File: src/rtl/acc_pkg.sv
// Shared accelerator types: instruction word and queue sizing.
package acc_pkg;

    localparam int unsigned ACC_IQ_DEPTH = 4;

    typedef enum logic [1:0] {
        ACC_OP_MAC,
        ACC_OP_LD,
        ACC_OP_ST,
        ACC_OP_CFG
    } acc_op_e;

    typedef struct packed {
        acc_op_e     op;
        logic [4:0]  rd;
        logic [31:0] rs1;
        logic [31:0] rs2;
    } acc_instr_t;

endpackage

File: src/rtl/acc_instr_queue.sv
// In-order instruction buffer between the CPU issue port and acc_ctl.
// Head entry falls through to the controller; status feeds CPU fencing.
module acc_instr_queue
    import acc_pkg::*;
#(
    parameter int unsigned DEPTH = ACC_IQ_DEPTH,
    parameter int unsigned CNT_W = $clog2(DEPTH) + 1
) (
    input  logic             clk_i,
    input  logic             rst_ni,
    input  acc_instr_t       instr_i,
    input  logic             instr_valid_i,
    output logic             instr_ready_o,
    output acc_instr_t       acc_instr_o,
    output logic             acc_instr_valid_o,
    input  logic             acc_ready_i,
    input  logic             acc_busy_i,
    input  logic             flush_i,
    output logic [CNT_W-1:0] count_o,
    output logic             full_o,
    output logic             empty_o,
    output logic             idle_o
);

    localparam int unsigned PTR_W = $clog2(DEPTH);

    acc_instr_t       mem_q [DEPTH];
    acc_instr_t       mem_d [DEPTH];
    logic [PTR_W-1:0] wptr_q, wptr_d;
    logic [PTR_W-1:0] rptr_q, rptr_d;
    logic [CNT_W-1:0] cnt_q, cnt_d;
    logic             push;
    logic             pop;

    assign full_o            = (cnt_q == CNT_W'(DEPTH));
    assign empty_o           = (cnt_q == '0);
    assign count_o           = cnt_q;
    assign instr_ready_o     = rst_ni & ~full_o & ~flush_i;
    assign acc_instr_valid_o = ~empty_o;
    assign acc_instr_o       = mem_q[rptr_q];
    assign idle_o            = empty_o & ~acc_busy_i;

    assign push = instr_valid_i & instr_ready_o;
    assign pop  = acc_instr_valid_o & acc_ready_i;

    always_comb begin
        wptr_d = wptr_q;
        rptr_d = rptr_q;
        cnt_d  = cnt_q;
        if (flush_i) begin
            // flush wins over a same-cycle pop
            wptr_d = '0;
            rptr_d = '0;
            cnt_d  = '0;
        end else begin
            if (push) wptr_d = wptr_q + PTR_W'(1);
            if (pop)  rptr_d = rptr_q + PTR_W'(1);
            if (push && !pop) cnt_d = cnt_q + CNT_W'(1);
            if (pop && !push) cnt_d = cnt_q - CNT_W'(1);
        end
    end

    always_comb begin
        mem_d = mem_q;
        if (push) mem_d[wptr_q] = instr_i;
    end

    always_ff @(posedge clk_i or negedge rst_ni) begin
        if (!rst_ni) begin
            wptr_q <= '0;
            rptr_q <= '0;
            cnt_q  <= '0;
        end else begin
            wptr_q <= wptr_d;
            rptr_q <= rptr_d;
            cnt_q  <= cnt_d;
        end
    end

    // storage is deliberately left unreset
    always_ff @(posedge clk_i) begin
        mem_q <= mem_d;
    end

endmodule
File: config.mk
export PLATFORM = ihp-sg13g2
export DESIGN_NAME = acc_instr_queue
export DESIGN_NICKNAME = d
export VERILOG_FILES = /design/src/rtl/acc_pkg.sv /design/src/rtl/acc_instr_queue.sv
export SDC_FILE = /design/constraint.sdc
export NUM_CORES = 1
export LEC_CHECK = 0
export ABC_AREA = 1
export BUFFER_PORTS_ARGS = -buffer_cell sg13g2_buf_2
export CAP_MARGIN = 30
export CORE_UTILIZATION = 45
export CTS_BUF_LIST = sg13g2_buf_2
export CTS_CLUSTER_DIAMETER = 150
export DETAILED_ROUTE_END_ITERATION = 6
export PLACE_DENSITY = 0.66
export SYNTH_ARGS = -nofsm -noshare
export SYNTH_HDL_FRONTEND = slang
export SYNTH_SLANG_ARGS = --single-unit
File: constraint.sdc
create_clock -name clk_i -period 1 [get_ports clk_i]
set_input_delay 0.1 -clock clk_i [delete_from_list [all_inputs] [get_ports clk_i]]
set_output_delay 0.1 -clock clk_i [all_outputs]
set_load 0.02 [all_outputs]
[Word level (Yosys, flattened, before mapping)]
Index checks and enable logic that the tools add are counted.
Storage, ports and cells
  bits in registers: 291
  input bits: 77
  output and inout bits: 79
  word-level logic and storage cells: 60
Operators by class
  add/sub/neg operators: 4
  magnitude comparators: 3
  equality and inequality tests: 1
  multiplexer cells: 13
  bitwise operators: 11
  reduce and logical (&&, ||, !) cells: 9
Operator list (number)
  bitwise mux 284 bit: 1
  2-to-1 mux 71 bit: 3
  binary-select mux 71 bit (select 2 bit): 1
  demux 71 bit (select 2 bit): 1
  2-to-1 mux 3 bit: 3
  2-to-1 mux 2 bit: 4
  >= comparator 3 bit, second input constant: 2
  NOT 2 -> 3 bit: 2
  AND 1 bit: 5
  adder 2 x 1 -> 2 bit, second input constant: 2
  NOT 1 bit: 4
  nonzero test 2 bit: 2
  adder 3 x 1 -> 3 bit, second input constant: 1
  equality test 3 bit, second input constant: 1
  logical AND 1 bit: 3
  logical NOT 3 bit: 1
  less-than comparator 3 x 1 -> 1 bit, second input constant: 1
  nonzero test 3 bit: 1
  subtractor 3 x 1 -> 3 bit, second input constant: 1
  logical NOT 1 bit: 2

[Depth between registers and ports, before layout]
Gate-level depths: netlist (run 1).
  word-level depth: 9
  gate-level depth with buffers: 11
  gate-level depth less buffers: 11

[Least setup slack after synthesis (run 1)]
No wires, ideal clock.
  path type: register -> register
  from: register cnt_q[0], in the netlist count_o[0]
  to: register mem_q[142] (netlist name)
  setup time: 126 ps
  data arrival time: 1009 ps
  required time: 874 ps
  slack: -136 ps
  cell stages (with the launch flop): 11
  path buffers: 4
  period minus slack after synthesis: 1136 ps
  cell sequence: dfrbpq_1 > nor2_2 > nand2_2 > nand3_1 > buf_4 > nor2_2 > nand2_2 > buf_8 > buf_16 > buf_16 > o21ai_1
On the way
  word-level cells in the longest chain between the ends: 5
Ends and longest elaborated chain
  from (decl): RTL line acc_instr_queue.sv:31  | logic [CNT_W-1:0] cnt_q, cnt_d;
  from (signal assigned): RTL line acc_instr_queue.sv:76  | cnt_q <= cnt_d;
  equality test 3 bit: RTL line acc_instr_queue.sv:35  | assign full_o = (cnt_q == CNT_W'(DEPTH));
  NOT 1 bit: RTL line acc_instr_queue.sv:38  | assign instr_ready_o = rst_ni & ~full_o & ~flush_i;
  AND 1 bit (2 in a row): RTL line acc_instr_queue.sv:38
  AND 1 bit: RTL line acc_instr_queue.sv:43  | assign push = instr_valid_i & instr_ready_o;
  to (signal assigned): RTL line acc_instr_queue.sv:82  | mem_q <= mem_d;
  to (decl): RTL line acc_instr_queue.sv:27  | acc_instr_t mem_q [DEPTH];
No other way between the ends.
A chain may end at the register's enable or synchronous reset.

==> results of run 1 <==
## logic make-up after synthesis
| group | Yosys count | synth area share, % |
|---|---|---|
| compound gates | 502 | 18.8 |
| simple gates | 461 | 13.8 |
| flops | 291 | 57.3 |
| buf+inv | 197 | 9.93 |
| xor+xnor | 1 | 0.0584 |
| other cells | 1 | 0.0292 |
## Yosys cell counts (all sizes together)
cell type  number  area, µm²
nand3           7       63.5
nor2b           3       30.8
a21oi         144       1310
buf           112       2000
tiehi           1       7.26
a22oi          71        770
xnor2           1       14.5
dfrbpq        291      14300
nor2            6       50.8
nand2         441       3260
inv            85        466
nor3            4       36.3
o21ai         287       2600
## power by group through the flow
stage                     Sequential [µW]  Combinational, µW  Clock, µW
final                               18700               9560       3550
after floorplan                     18800               3860          0
after global placement              19000               6750          0
after CTS                           18600               8450       3640
after global routing                18800              10300       4060
after detailed placement            19000               6890          0
## routing by layer
layer   global-route usage, %  wire length, µm
Metal2                   23.2            30400
Metal4                 0.0176              949
Metal5                      0               21
Metal3                   14.7            22600
## area by class of cell
type                            instances  area, µm²  share of cell area [%]
Timing Repair Buffer                  516      11500                    30.8
Clock buffer                           49        445                    1.19
Tie cell                              284       2060                    5.50
Sequential cell                       291      14300                    38.1
Inverter                               85        501                    1.34
Clock inverter                          1       10.9                  0.0291
Multi-Input combinational cell        964       8640                    23.1
## timing repair
action                                  4_1_cts  5_1_grt
setup buffers                                27       17
endpoints found under the hold margin       289        1
endpoints found under the setup margin      367      369
resized for setup                           345      207
hold buffers                                 73        1
pin swaps                                    58       67
## state kept, by name, summed over array words and instances (netlist names)
signal / count
count_o: 3
wptr_q: 2
rptr_q: 2
mem_q: 284
## worst min path at each step
stage	from	slack [ns]	end	cells after the start
2_1_floorplan	flush_i	0.16	wptr_q[1]	1
3_3_place_gp	mem_q[26]	0.28	mem_q[26]	2
3_5_place_dp	mem_q[134]	0.28	mem_q[134]	2
4_1_cts	rst_ni	0.05	rptr_q[0]	2
5_1_grt	instr_valid_i	0.05	wptr_q[0]	8
6_report	instr_valid_i	0.10	wptr_q[0]	8
## worst reg2reg max path: stages, from the launching register on
cell and delay (ns):
dfrbpq_2 0.22, nor2_2 0.05, nand2_2 0.05, nand3_1 0.08, buf_4 0.11, nor2_2 0.11
nand2_2 0.13, buf_16 0.13, buf_16 0.10, buf_8 0.08, o21ai_1 0.10
## metrics by stage
stage               utilization [%]  hold slack (ns)
detailed placement             55.1            0.280
global route                   69.2           0.0549
CTS                            65.6           0.0505
global placement               55.1            0.276
finish                         69.2            0.103
floorplan                         -            0.158
==> impl_results.md, run 1 <==
- Outcome: finished, violations left
- Violated checks: setup timing
- Critical Path AT: 1.36 ns
- Comb pwr share: 30.0%
- Worst-Skew Late Latency: 0.47 ns
- Reg power frac: 58.8%
- Setup CP Type: reg -> out
- Via density: 5.43
- LEAKAGE: 1.41 µW
- Cells along the critical path: inv_4 -> buf_16 -> buf_16 -> buf_16 -> nand2_2 -> a22oi_1 -> buf_2
- DRT Wirelength: 54,000 µm
- Switching Fraction: 25.1%
- Maximum clock frequency: 0.685 GHz
- Most used cell, CP: buf_16
- Htree depth: 3
- Max-fanout violation count: 0
- GRT Util Overall: 9.29%
- Tcrit/Tclk final: 146%
- Fill cells: 2,377
- Post-Place Setup Slack: -0.274 ns
- Worst R2R Path Depth: 10
- Worst-Margin Slew: 0.248 ns
- Initial antenna violation count: 1
- I/O pins: 156
- CP endpoint: acc_instr_o[64]
- RR Endpoint: mem_q[168]
- Well Taps: 0
- Final net count: 2,265
- Crit path max-delay cell type: dfrbpq_2
- Total number of vias: 11,900
- Cell area power density: 850 nW/µm²
- Register area share after synthesis: 57.3%
- Startpoint types: flop
- Routed Antenna Nets: 0
- Final Power: 31,800 µW
- Syn Area/Cell: 17.1 µm²
- Final std cells w/o fill: 2,190
- Worst setup EP type: output port
- Commonest cells after routing, fill and taps aside: nand2_1, o21ai_1, dfrbpq_1
- Sw power: 7980 µW
- WL/cell: 24.7 µm
- Critical register-to-register path startpoint: count_o[0]
- Worst-path fanout max: 8
- Buffers on Ports: 155
- Unrepaired setup endpoints after global routing: yes
- Leading cell type in the layout, fill and taps excluded: nand2_1
- Worst Skew: 0.0341 ns
- Site row count: 61
- Max-cap viol count: 0
- Layout area overhead: 50.6%
- CTS Root Cell: buf_2
- Worst EP required: 0.90 ns
- Drt pass-1 iters: 4
- Setup violators final: 367
- Antenna diode count: 0
- Die H: 270 µm
- Yosys warns: 1
- DRT iter0 DRCs: 561
- Launch point of the worst path: rptr_q[0]
- Die Wd: 270 µm
- Reg2reg setup slack: -0.30 ns
- Tmin final: 1.46 ns
- Worst slew margin: 90.1%
- DP HPWL: 37,000 µm
- Yosys cell types: 21
- CP Buf/Inv Count: 5
- CTS tree: done
- CTS Buf Count: 46
- GPL Wtd Cong: 0.526
- Core Box Area: 54,100 µm²
- Residual DRC count: 0
- Yosys reg bits: 291
- Die area: 73,000 µm²
- Placed cell count: 2,031
- Fin area: 37,500 µm²
- Setup WS post-layout: -0.459 ns
- Share of cells above drive strength 1: 28.2%
- Internal power: 23,800 µW
- Initial Utilization: 46.0%
- Largest net degree at the start of global routing: 9
- Max Root-Sink Buffers: 3
- Worst hold path type: in -> reg
- Top Family by Delay on Critical Path: buffers and inverters
- Clk pwr share: 11.2%
- Vias in the first global route: 12,300
- Clk slew on worst S/H paths: 0.09 ns
- Critical path depth: 7
- Placed Area: 29,800 µm²
- Peak supply drop: 0.0226 V
- Remaining Overflow, GRT: 0
- Fin. Hold Viols: 0
- TNS Setup: -91.73 ns
- Largest stage delay, worst path: 0.24 ns
- Clock sink count: 291
- First-pass GRT wire length: 82,000 µm
- Mapped Area: 24,900 µm²
- Final count of pins violating max slew: 0
- Syn Inst Count: 1,453
Power figures use the tool's default switching activity.
==> run 2: changes to the inputs <==
--- a/config.mk
+++ b/config.mk
@@ -5,11 +5,10 @@
 export SDC_FILE = /design/constraint.sdc
 export NUM_CORES = 1
 export LEC_CHECK = 0
-export ABC_AREA = 1
 export BUFFER_PORTS_ARGS = -buffer_cell sg13g2_buf_2
 export CAP_MARGIN = 30
 export CORE_UTILIZATION = 45
-export CTS_BUF_LIST = sg13g2_buf_2
+export CTS_BUF_LIST = sg13g2_buf_4
 export CTS_CLUSTER_DIAMETER = 150
 export DETAILED_ROUTE_END_ITERATION = 6
 export PLACE_DENSITY = 0.66
==> impl_results.md, run 2 <==
- Outcome: finished, violations left
- Violated checks: setup timing
- DP HPWL: 29,700 µm
- Routed Antenna Nets: 0
- Peak supply drop: 0.00844 V
- Final net count: 1,485
- Max-cap viol count: 0
- Critical Path AT: 1.25 ns
- First-pass GRT wire length: 62,400 µm
- Remaining Overflow, GRT: 0
- Clk pwr share: 16.9%
- Worst setup EP type: output port
- LEAKAGE: 1.53 µW
- Tmin final: 1.35 ns
- I/O pins: 156
- Mapped Area: 23,900 µm²
- Commonest cells after routing, fill and taps aside: dfrbpq_1, mux2_1, tiehi
- CTS tree: done
- Via density: 5.34
- Worst hold path type: in -> reg
- Setup violators final: 361
- Register area share after synthesis: 59.7%
- Tcrit/Tclk final: 135%
- Worst EP required: 0.90 ns
- Share of cells above drive strength 1: 24.9%
- Worst Skew: 0.0197 ns
- Setup WS post-layout: -0.347 ns
- Comb pwr share: 13.8%
- Sw power: 4380 µW
- Drt pass-1 iters: 4
- Max reg flops: 284
- Cell area power density: 788 nW/µm²
- Synth top area cells: dfrbpq_1, mux2_1, mux4_1
- Syn Inst Count: 753
- Final count of pins violating max slew: 0
- CTS Root Cell: buf_4
- Syn Area/Cell: 31.7 µm²
- Vias in the first global route: 8,764
- GPL Wtd Cong: 0.499
- List of most frequent post-synthesis cells: dfrbpq_1, mux2_1, mux4_1, buf_8, buf_16
- Die area: 70,500 µm²
- Total number of vias: 7,531
- Well Taps: 0
- Unrepaired setup endpoints after global routing: yes
- Fin. Hold Viols: 0
- Site row count: 60
- Biggest register: mem_q
- Initial antenna violation count: 0
- Max Root-Sink Buffers: 3
- DRT Wirelength: 40,700 µm
- Area share of the largest cell type after synthesis: 59.7%
- Switching Fraction: 17.0%
- Worst-Margin Slew: 0.204 ns
- Setup CP Type: reg -> out
- Startpoint types: flop
- CTS Buf Count: 46
- Largest net degree at the start of global routing: 9
- Initial Utilization: 45.8%
- Die Wd: 265 µm
- Yosys cell types: 29
- Maximum clock frequency: 0.743 GHz
- Yosys reg bits: 291
- Final Power: 25,800 µW
- Max-fanout violation count: 0
- Hold slack: 0.0339 ns
- Clock sink count: 291
- Yosys warns: 1
- Most frequent cell after synthesis: dfrbpq_1
- Layout area overhead: 37.0%
- Worst-Skew Late Latency: 0.39 ns
- Top_reg_cell synth: dfrbpq_1
- Clk slew on worst S/H paths: 0.06 ns
- Leading cell type in the layout, fill and taps excluded: dfrbpq_1
- Fill cells: 2,309
- Residual DRC count: 0
- WL/cell: 28.9 µm
- Reg power frac: 69.2%
- Synth area leader: dfrbpq_1
- Buffers on Ports: 155
- Internal power: 21,400 µW
- Die H: 265 µm
- Worst slew margin: 91.8%
- Htree depth: 3
- Antenna diode count: 0
- DRT iter0 DRCs: 275
- Core Box Area: 52,100 µm²
- Worst-path fanout max: 8
- GRT Util Overall: 7.53%
## run 2: cell count changes in the layout (fill, tap and decap cells not counted), moves of 68 or more
cell / delta
buf_2: -68
a22oi_1: -71
nand2_1: -328
o21ai_1: -284
mux4_1: +71
nand2_2: -109
a21oi_1: -111
mux2_1: +284
inv_1: -75
## run 2: worst max-delay path, stage by stage, from the launching register on
cell and delay [ns]:
dfrbpq_2 0.25, buf_16 0.11, buf_2 0.14, mux4_1 0.25
buf_2 0.10
## run 2: per-layer routing
metal	track usage [%]	up-vias	share of wire [%]	routed length, µm
Metal1	-	4173	-	-
Metal2	17.7	3314	54	22000
Metal3	12.8	44	45	18500
Metal4	0	0	0.49	201
Metal5	0	-	0	0
## run 2: power by group through the flow
stage	sequential [µW]	clock, µW	combinational (µW)
CTS	17900	4500	3400
finish	17900	4370	3570
global placement	18100	0	2980
global route	17900	4920	3820
floorplan	17900	0	2070
detailed placement	18100	0	3000
## run 2: per-stage QoR
stage / std cells / setup slack (ns) / utilization [%] / instance area (µm²) / TNS [ns]
2_1_floorplan: 1036 / -0.162 / - / 26300 / -41.43
3_3_place_gp: 1249 / -0.261 / 53.2 / 27700 / -57.18
3_5_place_dp: 1249 / -0.274 / 53.2 / 27700 / -62.43
4_1_cts: 1402 / -0.377 / 61.2 / 31900 / -88.41
5_1_grt: 1410 / -0.441 / 62.8 / 32700 / -114.74
6_report: 1410 / -0.347 / 62.8 / 32700 / -88.81
## run 2: worst paths after layout
| path | startpoint | to | slack, ns | cells after the start |
|---|---|---|---|---|
| worst max-delay path | rptr_q[0] | acc_instr_o[64] | -0.35 | 4 |
| max in group asynchronous | rst_ni | count_o[1] | 0.62 | 3 |
| worst max register to register | count_o[1] | mem_q[161] | -0.30 | 9 |
| worst min-delay path | acc_ready_i | count_o[2] | 0.03 | 4 |
| min in group asynchronous | rst_ni | count_o[0] | 0.19 | 3 |
| worst min register to register | mem_q[152] | mem_q[152] | 0.32 | 1 |
## run 2: cells by family after synthesis
family	Yosys count	share of synthesized area [%]
compound gates	12	0.494
simple gates	30	1.22
mux	355	32.9
xor+xnor	2	0.121
flops	291	59.7
other cells	1	0.0304
buf+inv	62	5.59
## run 2: layout make-up
type                       count  area, µm²  share of cell area [%]
multi-input combinational    399       8320                    25.4
clock buffer                  49        711                    2.17
timing repair buffer         381       7310                    22.3
sequential                   291      14300                    43.6
inverter                       5       45.4                   0.139
tie                          284       2060                    6.30
clock inverter                 1       10.9                  0.0333
## run 2: timing repair
item | in CTS | in global routing
setup endpoints to repair | 361 | 365
setup buffers | 31 | 20
pin swaps | 6 | 10
hold endpoints to repair | 291 | 0
cloned | 0 | 0
gates resized for setup | 157 | 66
hold buffers | 74 | 0
